`src/rtl/led_pkg.sv`:
```
// Shared constants and types for the LED frame sequencer and its RAM arbiter.
package led_pkg;

    localparam int unsigned RAM_ADDR_W    = 9;
    localparam int unsigned RAM_DATA_W    = 8;
    localparam int unsigned RAM_DEPTH     = 512;
    localparam int unsigned BYTES_PER_LED = 3;

    localparam logic [2:0] ST_IDLE = 3'd0;
    localparam logic [2:0] ST_REQ  = 3'd1;
    localparam logic [2:0] ST_WAIT = 3'd2;
    localparam logic [2:0] ST_HOLD = 3'd3;
    localparam logic [2:0] ST_DONE = 3'd4;

    typedef enum logic {
        GRANT_READ  = 1'b0,
        GRANT_WRITE = 1'b1
    } grant_e;

    // Requester that wins a contested cycle given the previous winner.
    function automatic grant_e rr_pick(input grant_e last);
        grant_e pick;
        if (last == GRANT_READ) pick = GRANT_WRITE;
        else                    pick = GRANT_READ;
        return pick;
    endfunction

endpackage

```
`src/rtl/led_frame_sequencer_if.sv`:
```
// Bundles the frame control, byte stream, host write and RAM port signals of the sequencer.
interface led_frame_sequencer_if;
    import led_pkg::*;

    logic                  frame_start;
    logic                  busy;
    logic                  frame_done;
    logic [RAM_DATA_W-1:0] byte_data;
    logic                  byte_valid;
    logic                  byte_ready;
    logic                  wr_req;
    logic [RAM_ADDR_W-1:0] wr_addr;
    logic [RAM_DATA_W-1:0] wr_data;
    logic                  wr_ack;
    logic                  mem_perform_read;
    logic [RAM_ADDR_W-1:0] mem_read_address;
    logic [RAM_DATA_W-1:0] mem_read_data;
    logic                  mem_perform_write;
    logic [RAM_ADDR_W-1:0] mem_write_address;
    logic [RAM_DATA_W-1:0] mem_write_data;

    // Environment side: host, serializer and RAM.
    modport master (
        output frame_start, byte_ready, wr_req, wr_addr, wr_data, mem_read_data,
        input  busy, frame_done, byte_data, byte_valid, wr_ack,
        input  mem_perform_read, mem_read_address,
        input  mem_perform_write, mem_write_address, mem_write_data
    );

    // Sequencer side.
    modport slave (
        input  frame_start, byte_ready, wr_req, wr_addr, wr_data, mem_read_data,
        output busy, frame_done, byte_data, byte_valid, wr_ack,
        output mem_perform_read, mem_read_address,
        output mem_perform_write, mem_write_address, mem_write_data
    );

endinterface

```
`src/rtl/led_ram_arbiter.sv`:
```
// Two-requester round-robin arbiter for the frame RAM with registered grants and port muxing.
module led_ram_arbiter
    import led_pkg::*;
(
    input  logic                  i_clock,
    input  logic                  i_reset,
    input  logic                  i_rd_req,
    input  logic [RAM_ADDR_W-1:0] i_rd_addr,
    input  logic                  i_wr_req,
    input  logic [RAM_ADDR_W-1:0] i_wr_addr,
    input  logic [RAM_DATA_W-1:0] i_wr_data,
    output logic                  o_mem_perform_read,
    output logic [RAM_ADDR_W-1:0] o_mem_read_address,
    output logic                  o_mem_perform_write,
    output logic [RAM_ADDR_W-1:0] o_mem_write_address,
    output logic [RAM_DATA_W-1:0] o_mem_write_data
);

    logic                  r_perform_read;
    logic                  r_perform_write;
    logic [RAM_ADDR_W-1:0] r_read_address;
    logic [RAM_ADDR_W-1:0] r_write_address;
    logic [RAM_DATA_W-1:0] r_write_data;
    grant_e                r_last_grant;

    logic w_rd_req;
    logic w_wr_req;
    logic w_grant_rd;
    logic w_grant_wr;

    // A request already granted is still held by its owner during the grant cycle; mask it.
    assign w_rd_req = i_rd_req && !r_perform_read;
    assign w_wr_req = i_wr_req && !r_perform_write;

    always_comb begin
        w_grant_rd = 1'b0;
        w_grant_wr = 1'b0;
        if (w_rd_req && w_wr_req) begin
            if (rr_pick(r_last_grant) == GRANT_READ) w_grant_rd = 1'b1;
            else                                     w_grant_wr = 1'b1;
        end else begin
            w_grant_rd = w_rd_req;
            w_grant_wr = w_wr_req;
        end
    end

    always_ff @(posedge i_clock or posedge i_reset) begin
        if (i_reset) begin
            r_perform_read  <= 1'b0;
            r_perform_write <= 1'b0;
            r_read_address  <= '0;
            r_write_address <= '0;
            r_write_data    <= '0;
            r_last_grant    <= GRANT_READ;
        end else begin
            r_perform_read  <= w_grant_rd;
            r_perform_write <= w_grant_wr;
            if (w_grant_rd) begin
                r_read_address <= i_rd_addr;
                r_last_grant   <= GRANT_READ;
            end else if (w_grant_wr) begin
                r_last_grant   <= GRANT_WRITE;
            end
            if (w_grant_wr) begin
                r_write_address <= i_wr_addr;
                r_write_data    <= i_wr_data;
            end
        end
    end

    assign o_mem_perform_read  = r_perform_read;
    assign o_mem_read_address  = r_read_address;
    assign o_mem_perform_write = r_perform_write;
    assign o_mem_write_address = r_write_address;
    assign o_mem_write_data    = r_write_data;

endmodule

```
`src/rtl/led_frame_sequencer.sv`:
```
// Streams one LED frame (GRB bytes) from the shared frame RAM to the serializer per frame_start,
// sharing the RAM port with host writes through a round-robin arbiter.
module led_frame_sequencer
    import led_pkg::*;
#(
    parameter int unsigned LED_COUNT = 160,
    parameter int unsigned BASE_ADDR = 0
) (
    input  logic                  i_clock,
    input  logic                  i_reset,
    led_frame_sequencer_if.slave  bus
);

    localparam int unsigned           FRAME_BYTES = LED_COUNT * BYTES_PER_LED;
    localparam logic [RAM_ADDR_W-1:0] LAST_IDX    = RAM_ADDR_W'(FRAME_BYTES - 1);
    localparam logic [RAM_ADDR_W-1:0] BASE        = RAM_ADDR_W'(BASE_ADDR);

    if (LED_COUNT == 0 || FRAME_BYTES + BASE_ADDR > RAM_DEPTH) begin : g_bad_size
        $error("led_frame_sequencer: frame does not fit in the 512-byte RAM");
    end

    logic [2:0]            r_state;
    logic [RAM_ADDR_W-1:0] r_count;
    logic                  r_busy;
    logic                  r_frame_done;
    logic [RAM_DATA_W-1:0] r_byte_data;
    logic                  r_byte_valid;

    logic [2:0]            w_state_d;
    logic [RAM_ADDR_W-1:0] w_count_d;
    logic                  w_busy_d;
    logic                  w_frame_done_d;
    logic [RAM_DATA_W-1:0] w_byte_data_d;
    logic                  w_byte_valid_d;

    logic                  w_rd_req;
    logic [RAM_ADDR_W-1:0] w_rd_addr;
    logic                  w_mem_perform_read;
    logic [RAM_ADDR_W-1:0] w_mem_read_address;
    logic                  w_mem_perform_write;
    logic [RAM_ADDR_W-1:0] w_mem_write_address;
    logic [RAM_DATA_W-1:0] w_mem_write_data;

    assign w_rd_req  = (r_state == ST_REQ);
    assign w_rd_addr = BASE + r_count;

    always_comb begin
        w_state_d      = r_state;
        w_count_d      = r_count;
        w_busy_d       = r_busy;
        w_frame_done_d = 1'b0;
        w_byte_data_d  = r_byte_data;
        w_byte_valid_d = r_byte_valid;
        case (r_state)
            ST_IDLE: begin
                if (bus.frame_start) begin
                    w_count_d = '0;
                    w_busy_d  = 1'b1;
                    w_state_d = ST_REQ;
                end
            end
            // The read enable is registered in the arbiter; its high cycle marks the grant.
            ST_REQ: begin
                if (w_mem_perform_read) w_state_d = ST_WAIT;
            end
            ST_WAIT: begin
                w_byte_data_d  = bus.mem_read_data;
                w_byte_valid_d = 1'b1;
                w_state_d      = ST_HOLD;
            end
            ST_HOLD: begin
                if (r_byte_valid && bus.byte_ready) begin
                    w_byte_valid_d = 1'b0;
                    if (r_count == LAST_IDX) begin
                        w_frame_done_d = 1'b1;
                        w_state_d      = ST_DONE;
                    end else begin
                        w_count_d = r_count + 1'b1;
                        w_state_d = ST_REQ;
                    end
                end
            end
            ST_DONE: begin
                w_busy_d  = 1'b0;
                w_state_d = ST_IDLE;
            end
            default: w_state_d = ST_IDLE;
        endcase
    end

    always_ff @(posedge i_clock or posedge i_reset) begin
        if (i_reset) begin
            r_state      <= ST_IDLE;
            r_count      <= '0;
            r_busy       <= 1'b0;
            r_frame_done <= 1'b0;
            r_byte_data  <= '0;
            r_byte_valid <= 1'b0;
        end else begin
            r_state      <= w_state_d;
            r_count      <= w_count_d;
            r_busy       <= w_busy_d;
            r_frame_done <= w_frame_done_d;
            r_byte_data  <= w_byte_data_d;
            r_byte_valid <= w_byte_valid_d;
        end
    end

    led_ram_arbiter u_arbiter (
        .i_clock             (i_clock),
        .i_reset             (i_reset),
        .i_rd_req            (w_rd_req),
        .i_rd_addr           (w_rd_addr),
        .i_wr_req            (bus.wr_req),
        .i_wr_addr           (bus.wr_addr),
        .i_wr_data           (bus.wr_data),
        .o_mem_perform_read  (w_mem_perform_read),
        .o_mem_read_address  (w_mem_read_address),
        .o_mem_perform_write (w_mem_perform_write),
        .o_mem_write_address (w_mem_write_address),
        .o_mem_write_data    (w_mem_write_data)
    );

    assign bus.busy              = r_busy;
    assign bus.frame_done        = r_frame_done;
    assign bus.byte_data         = r_byte_data;
    assign bus.byte_valid        = r_byte_valid;
    assign bus.wr_ack            = w_mem_perform_write;
    assign bus.mem_perform_read  = w_mem_perform_read;
    assign bus.mem_read_address  = w_mem_read_address;
    assign bus.mem_perform_write = w_mem_perform_write;
    assign bus.mem_write_address = w_mem_write_address;
    assign bus.mem_write_data    = w_mem_write_data;

endmodule

```
`src/flat_wrapper.sv`:
```
// flat-port wrapper written by rule: the top's interface ports become plain ports
module led_frame_sequencer_flat import led_pkg::*;
#(
    parameter int unsigned LED_COUNT = 160,
    parameter int unsigned BASE_ADDR = 0
)
  (i_clock, i_reset, bus_frame_start, bus_byte_ready, bus_wr_req, bus_wr_addr, bus_wr_data, bus_mem_read_data, bus_busy, bus_frame_done, bus_byte_data, bus_byte_valid, bus_wr_ack, bus_mem_perform_read, bus_mem_read_address, bus_mem_perform_write, bus_mem_write_address, bus_mem_write_data);
  led_frame_sequencer_if bus_i ();
  input  logic i_clock;
  input  logic i_reset;
  input wire logic [$bits(bus_i.frame_start)-1:0] bus_frame_start;
  input wire logic [$bits(bus_i.byte_ready)-1:0] bus_byte_ready;
  input wire logic [$bits(bus_i.wr_req)-1:0] bus_wr_req;
  input wire logic [$bits(bus_i.wr_addr)-1:0] bus_wr_addr;
  input wire logic [$bits(bus_i.wr_data)-1:0] bus_wr_data;
  input wire logic [$bits(bus_i.mem_read_data)-1:0] bus_mem_read_data;
  output wire logic [$bits(bus_i.busy)-1:0] bus_busy;
  output wire logic [$bits(bus_i.frame_done)-1:0] bus_frame_done;
  output wire logic [$bits(bus_i.byte_data)-1:0] bus_byte_data;
  output wire logic [$bits(bus_i.byte_valid)-1:0] bus_byte_valid;
  output wire logic [$bits(bus_i.wr_ack)-1:0] bus_wr_ack;
  output wire logic [$bits(bus_i.mem_perform_read)-1:0] bus_mem_perform_read;
  output wire logic [$bits(bus_i.mem_read_address)-1:0] bus_mem_read_address;
  output wire logic [$bits(bus_i.mem_perform_write)-1:0] bus_mem_perform_write;
  output wire logic [$bits(bus_i.mem_write_address)-1:0] bus_mem_write_address;
  output wire logic [$bits(bus_i.mem_write_data)-1:0] bus_mem_write_data;
  assign bus_i.frame_start = bus_frame_start;
  assign bus_i.byte_ready = bus_byte_ready;
  assign bus_i.wr_req = bus_wr_req;
  assign bus_i.wr_addr = bus_wr_addr;
  assign bus_i.wr_data = bus_wr_data;
  assign bus_i.mem_read_data = bus_mem_read_data;
  assign bus_busy = bus_i.busy;
  assign bus_frame_done = bus_i.frame_done;
  assign bus_byte_data = bus_i.byte_data;
  assign bus_byte_valid = bus_i.byte_valid;
  assign bus_wr_ack = bus_i.wr_ack;
  assign bus_mem_perform_read = bus_i.mem_perform_read;
  assign bus_mem_read_address = bus_i.mem_read_address;
  assign bus_mem_perform_write = bus_i.mem_perform_write;
  assign bus_mem_write_address = bus_i.mem_write_address;
  assign bus_mem_write_data = bus_i.mem_write_data;
  led_frame_sequencer #(.LED_COUNT(LED_COUNT), .BASE_ADDR(BASE_ADDR)) u_core (.i_clock(i_clock), .i_reset(i_reset), .bus(bus_i));
endmodule
```
`config.mk`:
```
export PLATFORM = ihp-sg13g2
export DESIGN_NAME = led_frame_sequencer_flat
export DESIGN_NICKNAME = d
export VERILOG_FILES = /design/src/rtl/led_pkg.sv /design/src/rtl/led_frame_sequencer_if.sv /design/src/rtl/led_ram_arbiter.sv /design/src/rtl/led_frame_sequencer.sv /design/src/flat_wrapper.sv
export SDC_FILE = /design/constraint.sdc
export NUM_CORES = 1
export LEC_CHECK = 0
export BUFFER_PORTS_ARGS = -buffer_cell sg13g2_buf_2
export CORE_MARGIN = 20
export CORE_UTILIZATION = 30
export CTS_CLUSTER_DIAMETER = 150
export DETAILED_ROUTE_END_ITERATION = 10
export PLACE_DENSITY = 0.61
export SKIP_CTS_REPAIR_TIMING = 1
export SYNTH_ARGS = -nofsm -noshare
export SYNTH_HDL_FRONTEND = slang
export SYNTH_SLANG_ARGS = --single-unit
```
`constraint.sdc`:
```
create_clock -name i_clock -period 3 [get_ports i_clock]
set_input_delay 0.3 -clock i_clock [delete_from_list [all_inputs] [get_ports i_clock]]
set_output_delay 0.3 -clock i_clock [all_outputs]
set_load 0.05 [all_outputs]
```
==> impl_results.md, run 1 <==
- Worst r2r src: u_core.r_state[0]
- Total Wirelength: 7517 um
- RSZ-0062 raised after global routing: no
- Reg2reg path depth: 5
- #FFs+latches synth: 52
- Yosys cell types: 28
- Initial antenna violation count: 0
- Die width: 156.0 um
- GR Util All Layers: ~4.3%
- Post-synth top area share: between 60% and 70%
- Slew of the pin with the lowest slew margin: 0.4332 ns
- Vias per cell: about 5.8
- Slew headroom: 82.72%
- Max Slew Vio Count: 0
- Final HPWL from detailed placement: 5997 um
- Max-cap violations: 0
- Antenna viol nets, final: 0
- Cell Rows: 29
- TritonCTS Buffers: 9
- Maximum VDD drop: between 2 and 2.5 mV
- CTS root buffer: buf_4
- Worst Setup EP: u_core.u_arbiter.o_mem_read_address[8]
- Crit path DAT: 1.55 ns
- Global-route wire length before repair: 11360 um
- Post-synthesis cell count: 178
- # DRC: 0
- Max clock buf depth: 2
- Routability congestion estimate: 0.4645
- Status: finished clean
- Top cells by count, synth: dfrbpq_1, mux2_1, o21ai_1
- Crit path launch type: register
- Largest cells by area after synthesis: dfrbpq_1, mux2_1, o21ai_1
- Yosys warns: 1
- Nets@finish: 293
- Period utilisation layout: 47.83%
- Pre-CTS setup slack: approximately 1.5 ns
- Post-synthesis mux area share: 13.53%
- R2r setup slk: ~1.6 ns
- Syn nets: roughly 210
- Count leader, synth: dfrbpq_1
- Avg Cell Area, Syn: 22.68 sq um
- Clock-pin slew on the worst setup and hold paths: approximately 0.05 ns
- CTS tree: built
- Routed length per instance: 28.37 um
- Clock sink total: 52
- Register area share after synthesis: 63.10%
- I/O Pins: 70
- # setup viols final: 0
- Yosys top cell by area: dfrbpq_1
- Largest family of logic cells by synthesized area: multiplexers
- Worst Hold Class: input pin to register
- Global route overflow: 0
- Initial DRT Pass Iterations: 4
- Initial core utilization: 31.84%
- Latest clock arrival within the worst-skew pair: around 0.23 ns
- Endpoints failing hold: 0
- Tap cells: 0
- Cell Pwr Density: 286.3 nW/um^2
- Syn Std Cell Area: between 4000 and 5000 sq um
- Compound-Gate Fraction of Synth Area: 7.550%
- Starting DRT DRC Count: 39
- Final Worst Setup Slack: 1.565 ns
- Setup crit start: u_core.r_state[0]
- Xor-xnor portion of the synthesized cell area: less than 1%
- Hold depth: 2
- H-tree level count: 3
- Crit. End Element: register
- # diodes: 0
- Clock Skews: ~0.004 ns
- Vias: 1549
- Vias in the first global route: 1677
- Reg2reg end: u_core.u_arbiter.o_mem_read_address[8]
- Chip Height: 156.0 um
- Die ar.: around 24000 sq um
- Simple-Gate Fraction of Synth Area: 10.70%
- LEAKAGE: 515.0 nW
- Area grow syn2layout: 18.70%
- Fraction of layout cells with a size suffix above 1: 31.32%
- Peak Freq: 696.9 MHz
- Port Buffers: 69
- Max-fanout violation count: 0
- Largest net degree at the start of global routing: 9
- Top_reg_cell synth: dfrbpq_1
- Core area: 12680 sq um
- Post-layout minimum cycle time: ~1.4 ns
- Worst Setup Path Type: register to register
- CP required: 3.12 ns
- Max FO, Critical Path: 8
- Setup TNS: 0 ns
==> layer usage <==
metal   GRT usage (%)  up-vias  routed length [um]
Metal5              0        -                   0
Metal4              0        0                  34
Metal3          6.981       10                3419
Metal2          10.49      709                4063
Metal1              -      830                   -
==> how the worst min path moves through the flow <==
stage | slack (ns) | startpoint | endpoint
floorplan | 0.27 | u_core.u_arbiter.r_last_grant | u_core.u_arbiter.r_last_grant
global placement | 0.28 | u_core.u_arbiter.o_mem_read_address[7] | u_core.u_arbiter.o_mem_read_address[7]
detailed placement | 0.28 | u_core.u_arbiter.o_mem_read_address[4] | u_core.u_arbiter.o_mem_read_address[4]
CTS | 0.24 | bus_wr_data[0] | u_core.u_arbiter.o_mem_write_data[0]
global route | 0.23 | bus_wr_addr[1] | u_core.u_arbiter.o_mem_write_address[1]
finish | 0.26 | bus_wr_data[0] | u_core.u_arbiter.o_mem_write_data[0]
==> stage by stage <==
stage / power (mW) / std cells / area, sq um / hold WS [ns] / util, %
finish: 1.372 / 265 / 4792 / 0.2560 / 37.79
global route: 1.414 / 265 / 4792 / 0.2337 / 37.79
CTS: 1.384 / 265 / 4792 / 0.2440 / 37.79
detailed placement: 1.123 / 252 / 4639 / 0.2837 / 36.59
global placement: 1.122 / 252 / 4639 / 0.2759 / 36.59
floorplan: 1.076 / 178 / 4037 / 0.2745 / -
==> registers in the layout (all words and copies together), names as in the netlist <==
register	flops
u_core.bus.busy	1
u_core.r_count	9
u_core.bus.frame_done	1
u_core.u_arbiter.o_mem_perform_write	1
u_core.u_arbiter.o_mem_write_data	8
u_core.bus.byte_valid	1
u_core.r_state	3
u_core.u_arbiter.o_mem_read_address	9
u_core.u_arbiter.o_mem_perform_read	1
u_core.u_arbiter.r_last_grant	1
u_core.u_arbiter.o_mem_write_address	9
u_core.bus.byte_data	8
==> kinds of logic after synthesis <==
kind of cell / count (synthesis)
DFF: 52
and+or+nand+nor: 46
muxes: 30
AOI/OAI and AO/OA: 29
buffers and inverters: 19
xor gates and xnor gates: 2
==> cell type report <==
class | instances | area, sq um
clock buffers | 9 | 130.6
clock inverters | 4 | 21.77
fillers | 810 | 7889
inverters | 11 | 59.88
multi-input cells | 107 | 1312
flip-flops and latches | 52 | 2547
repair buffers | 82 | 720.3
==> cells in the final DEF, fill, tap and decap left out, drive strengths merged, types with 3 or more instances in the layout <==
cell / netlist / layout
a21oi: 5 / 5
mux2: 30 / 30
a21o: 8 / 8
nor2: 4 / 4
nor4: 4 / 4
nand4: 3 / 3
buf: 8 / 91
nor3: 7 / 7
dfrbpq: 52 / 52
inv: 11 / 15
nand2b: 6 / 6
o21ai: 13 / 13
nand2: 12 / 12
and2: 4 / 4
==> worst max-delay path, cell delays in order, from the launching register on <==
cell      delay [ns]
dfrbpq_1        0.25
inv_1           0.08
nor4_1          0.28
o21ai_1         0.33
buf_1           0.22
mux2_1          0.16
==> power by group <==
| group | total [mW] | switching [mW] | internal, mW |
|---|---|---|---|
| logic | 0.138 | 0.0882 | 0.0499 |
| clock network | 0.264 | 0.149 | 0.115 |
| registers | 0.970 | 0.0100 | 0.960 |
(Power assumes the default switching activity.)
==> inputs of run 2 (changes only) <==
Clock period 3 ns to 1.45 ns, I/O delays scaled along.
==> impl_results.md, run 2 (synthesized netlist as in run 1, its figures left out) <==
- Core area: 12680 sq um
- Die width: 156.0 um
- Worst Setup EP: u_core.u_arbiter.o_mem_write_address[4]
- CP required: 1.57 ns
- # diodes: 0
- Most frequent cells in the layout: buf_2, dfrbpq_1, mux2_1
- Max-fanout violation count: 0
- Final core occ: 38.30%
- Period utilisation layout: 89.04%
- Initial DRT Pass Iterations: 4
- Starting DRT DRC Count: between 40 and 50
- CTS root buffer: buf_4
- LEAKAGE: just over 500 nW
- Post-layout minimum cycle time: 1.291 ns
- Nets@finish: 299
- Port Buffers: 69
- Crit. End Element: register
- Final HPWL from detailed placement: 6003 um
- Clock sink total: 52
- Max FO, Critical Path: 8
- Area occupied by multi-input gates: 1312 sq um
- Metal4 routed WL: 177 um
- Worst Setup Path Type: register to register
- Antenna viol nets, final: 0
- Vias: 1580
- Clock-pin slew on the worst setup and hold paths: around 0.05 ns
- Worst Hold Class: input pin to register
- R2r setup slk: 0.16 ns
- Endpoints failing hold: 0
- Maximum VDD drop: 5.226 mV
- Routability congestion estimate: 0.4679
- Reg2reg end: u_core.u_arbiter.o_mem_write_address[4]
- Clock Skews: 0.006073 ns
- Global-route wire length before repair: 11300 um
- Max-cap violations: 0
- Setup TNS: 0 ns
- Most common cell after layout, fill and taps aside: buf_2
- Cell Rows: 29
- Crit path DAT: 1.41 ns
- Tap cells: 0
- Placed Cells: 258
- WL Metal2: around 4000 um
- Crit path launch type: register
- RSZ-0062 raised after global routing: no
- Fillers: around 800
- Final Worst Setup Slack: 0.1589 ns
- Latest clock arrival within the worst-skew pair: ~0.23 ns
- Slew of the pin with the lowest slew margin: 0.2971 ns
- Storage element area: about 2500 sq um
- Vias in the first global route: 1708
- Chip Height: 156.0 um
- Cell Pwr Density: between 500 and 600 nW/um^2
- Initial core utilization: about a third
- Worst r2r src: u_core.r_state[0]
- HP Start: bus_mem_read_data[5]
- Total Wirelength: 7498 um
- # DRC: 0
- # setup viols final: 0
- I/O Pins: 70
- TritonCTS Buffers: 9
- Reg2reg path depth: 5
- H-tree level count: 3
- Max clock buf depth: 2
- WL Metal3: 3294 um
- Initial antenna violation count: 0
- Pre-CTS setup slack: about 0.15 ns
- Slew headroom: 88.15%
- Area grow syn2layout: 20.31%
- Die ar.: ~24000 sq um
- Vias per cell: 5.830
- Largest net degree at the start of global routing: 9
- Setup crit start: u_core.r_state[0]
- Max Slew Vio Count: 0
- Peak Freq: roughly 770 MHz
- Status: finished clean
- Routed length per instance: 27.67 um
- Global route overflow: 0
- CTS tree: built
- Fraction of layout cells with a size suffix above 1: 32.84%
- Final cell count without fillers: between 200 and 300
- GR Util All Layers: 4.230%
## run 2: worst min-delay path by stage
stage               cells past startpoint                                endpoint
floorplan                               2                       u_core.r_state[0]
global placement                        2  u_core.u_arbiter.o_mem_read_address[5]
detailed placement                      2  u_core.u_arbiter.o_mem_read_address[0]
CTS                                     2                 u_core.bus.byte_data[5]
global route                            2    u_core.u_arbiter.o_mem_write_data[0]
finish                                  2                 u_core.bus.byte_data[5]
## run 2: layout make-up
| cell class | count | share of cell area (%) |
|---|---|---|
| timing repair buffer | 88 | 16.17 |
| sequential | 52 | 52.45 |
| multi-input combinational | 107 | 27.01 |
| inverter | 11 | 1.233 |
| clock inverter | 4 | 0.4483 |
| clock buffer | 9 | 2.690 |
## run 2: metal layers
layer   vias up  part of all wire, %  global-route usage, %
Metal2      703                   54                  10.84
Metal4        2                  2.4                      0
Metal3       30                   44                  6.589
Metal5        -                 0.16                      0
Metal1      845                    -                      -
## run 2: critical path, cell delays in order, from the launching register on
cell and delay, ns:
dfrbpq_1 0.25, inv_1 0.06, nor4_1 0.27, a21o_1 0.24, buf_2 0.17, mux2_1 0.19
## run 2: stage by stage
step / area, sq um / hold slack (ns) / power [mW]
CTS: 4857 / 0.08671 / 2.865
global route: 4857 / 0.07995 / 2.923
detailed placement: 4705 / 0.2790 / 2.326
floorplan: 4037 / 0.2587 / 2.226
global placement: 4705 / 0.2762 / 2.322
finish: 4857 / 0.1027 / 2.840
## run 2: where the power goes
group	total, mW	switching [mW]	internal, mW
clock network	0.544	0.306	0.237
logic	0.289	0.183	0.105
registers	2.01	0.0218	1.99
==> inputs of run 3 (changes only) <==
Settings changed: ABC_CLOCK_PERIOD_IN_PS set to 1450, BUFFER_PORTS_ARGS -buffer_cell sg13g2_buf_2 to -buffer_cell sg13g2_buf_1, REMOVE_ABC_BUFFERS set to 1.
==> impl_results.md, run 3 (synthesized netlist as in run 1, its figures left out) <==
- Die ar.: 24340 sq um
- H-tree level count: 3
- Post-layout minimum cycle time: 1.313 ns
- # DRC: 0
- Crit path DAT: 1.43 ns
- Metal2 usage: around a tenth
- Total Wirelength: 7300 um
- Largest net degree at the start of global routing: 9
- Peak Freq: 761.5 MHz
- DP Area: between 4000 and 5000 sq um
- Slew headroom: 88.23%
- Die width: 156.0 um
- Clock Skews: 0.006010 ns
- Final HPWL from detailed placement: 5785 um
- Latest clock arrival within the worst-skew pair: 0.24 ns
- Max-fanout violation count: 0
- Max FO, Critical Path: 7
- Status: finished clean
- Most frequent cells in the layout: buf_1, dfrbpq_1, mux2_1
- CTS tree: built
- Starting DRT DRC Count: 53
- Sw Pwr: 508.7 uW
- GR Layer Usage Metal3: 7.199%
- Vias: roughly 1600
- Critical-path cell list: inv_1 -> nor4_1 -> a21o_1 -> buf_2 -> mux2_1
- Finished Cell Area: 4719 sq um
- Antenna viol nets, final: 0
- Port Buffers: 69
- Most common cell after layout, fill and taps aside: buf_1
- LEAKAGE: 518.3 nW
- TritonCTS Buffers: 9
- Clock share of power: approximately a fifth
- Crit path launch type: register
- Worst Hold Class: input pin to register
- Combinational fraction of design power: a little under a tenth
- Vias in the first global route: 1725
- CTS root buffer: buf_4
- Initial DRT Pass Iterations: 4
- Endpoints failing hold: 0
- Nets@finish: 299
- Busiest grt layer: Metal2
- Vias per cell: roughly 5.7
- GR Util All Layers: around 4.3%
- Sequential fraction of design power: 71.3%
- Max-cap violations: 0
- Final cell count without fillers: 271
- Sw frac: a little under a fifth
- Clock sink total: 52
- I/O Pins: 70
- Placed Cells: 258
- Slew of the pin with the lowest slew margin: between 0.2 and 0.3 ns
- Clock-pin slew on the worst setup and hold paths: 0.05 ns
- Chip Height: 156.0 um
- Slowest CP cell: nor4_1
- # setup viols final: 0
- Fraction of layout cells with a size suffix above 1: 7.011%
- # diodes: 0
- Critical path's largest stage delay: 0.27 ns
- Routability congestion estimate: 0.5460
- Tap cells: 0
- Global route overflow: 0
- Global-route wire length before repair: 11450 um
- Crit. End Element: register
- Worst Setup Path Type: register to register
- Area grow syn2layout: 16.90%
- Core area: 12680 sq um
- Cell Rows: 29
- Initial core utilization: 31.84%
- Final core occ: 37.22%
- Max Slew Vio Count: 0
- Max clock buf depth: 2
- Initial antenna violation count: 0
- Period utilisation layout: 90.57%
- Metal4 usage: 0%
- Maximum VDD drop: between 4 and 5 mV
- Cell Pwr Density: 596.1 nW/um^2
- CP delay by family, top: simple AND/OR/NAND/NOR gates
- Crit path buffers/inverters: 2
- Int Pwr: 2.304 mW
- Routed length per instance: ~27 um
- Setup TNS: 0 ns
- RSZ-0062 raised after global routing: no
- CP required: 1.57 ns
-- run 3: cell count changes in the layout (fill, tap and decap cells not counted) --
cell and delta:
buf_1 +70, buf_2 -68, buf_4 -2
-- run 3: final timing paths --
kind,startpoint,endpoint,slack (ns),cells past startpoint
max in group asynchronous,i_reset,u_core.bus.byte_data[6],0.88,4
min in group asynchronous,i_reset,u_core.u_arbiter.o_mem_write_data[1],0.23,2
worst min register to register,u_core.u_arbiter.o_mem_read_address[7],u_core.u_arbiter.o_mem_read_address[7],0.29,2
worst max register to register,u_core.r_state[0],u_core.u_arbiter.o_mem_write_address[0],0.14,5
worst min-delay path,bus_mem_read_data[4],u_core.bus.byte_data[4],0.09,2
worst max-delay path,u_core.r_state[0],u_core.u_arbiter.o_mem_write_address[0],0.14,5
-- run 3: per-stage QoR --
| stage | worst slack [ns] | power (mW) | hold WS [ns] |
|---|---|---|---|
| detailed placement | 0.1362 | 2.300 | 0.2744 |
| CTS | 0.1269 | 2.848 | 0.07265 |
| global route | 0.01199 | 2.913 | 0.06362 |
| global placement | 0.1784 | 2.299 | 0.2728 |
| floorplan | 0.04475 | 2.217 | 0.2587 |
| finish | 0.1368 | 2.813 | 0.08854 |
-- run 3: area by class of cell --
type                       instances  area, sq um
clock buffer                       9        130.6
clock inverter                     4        21.77
fill                             793         7962
inverter                          11        59.88
multi-input combinational        107         1312
sequential                        52         2547
timing repair buffer              88        647.7
-- run 3: worst reg2reg max path: cells and delay by family, from the launching register on --
family	cells	stage delay, ns
muxes	1	0.18
and+or+nand+nor	1	0.27
AOI/OAI and AO/OA	1	0.27
buffers and inverters	2	0.24
DFF	1	0.24
-- run 3: power groups by stage --
| stage | sequential (mW) | combinational [mW] | clock, mW |
|---|---|---|---|
| 4_1_cts | 2.01 | 0.267 | 0.574 |
| 3_5_place_dp | 2.03 | 0.268 | 0 |
| 6_report | 2.01 | 0.261 | 0.546 |
| 3_3_place_gp | 2.03 | 0.265 | 0 |
| 2_1_floorplan | 2.15 | 0.0659 | 0 |
| 5_1_grt | 2.01 | 0.278 | 0.625 |
-- run 3: metal layers --
layer   part of all wire, %  vias to the layer above  routed length, um
Metal1                    -                      845                  -
Metal2                   51                      693               3747
Metal5                    0                        -                  0
Metal3                   48                       12               3515
Metal4                 0.51                        0                 37
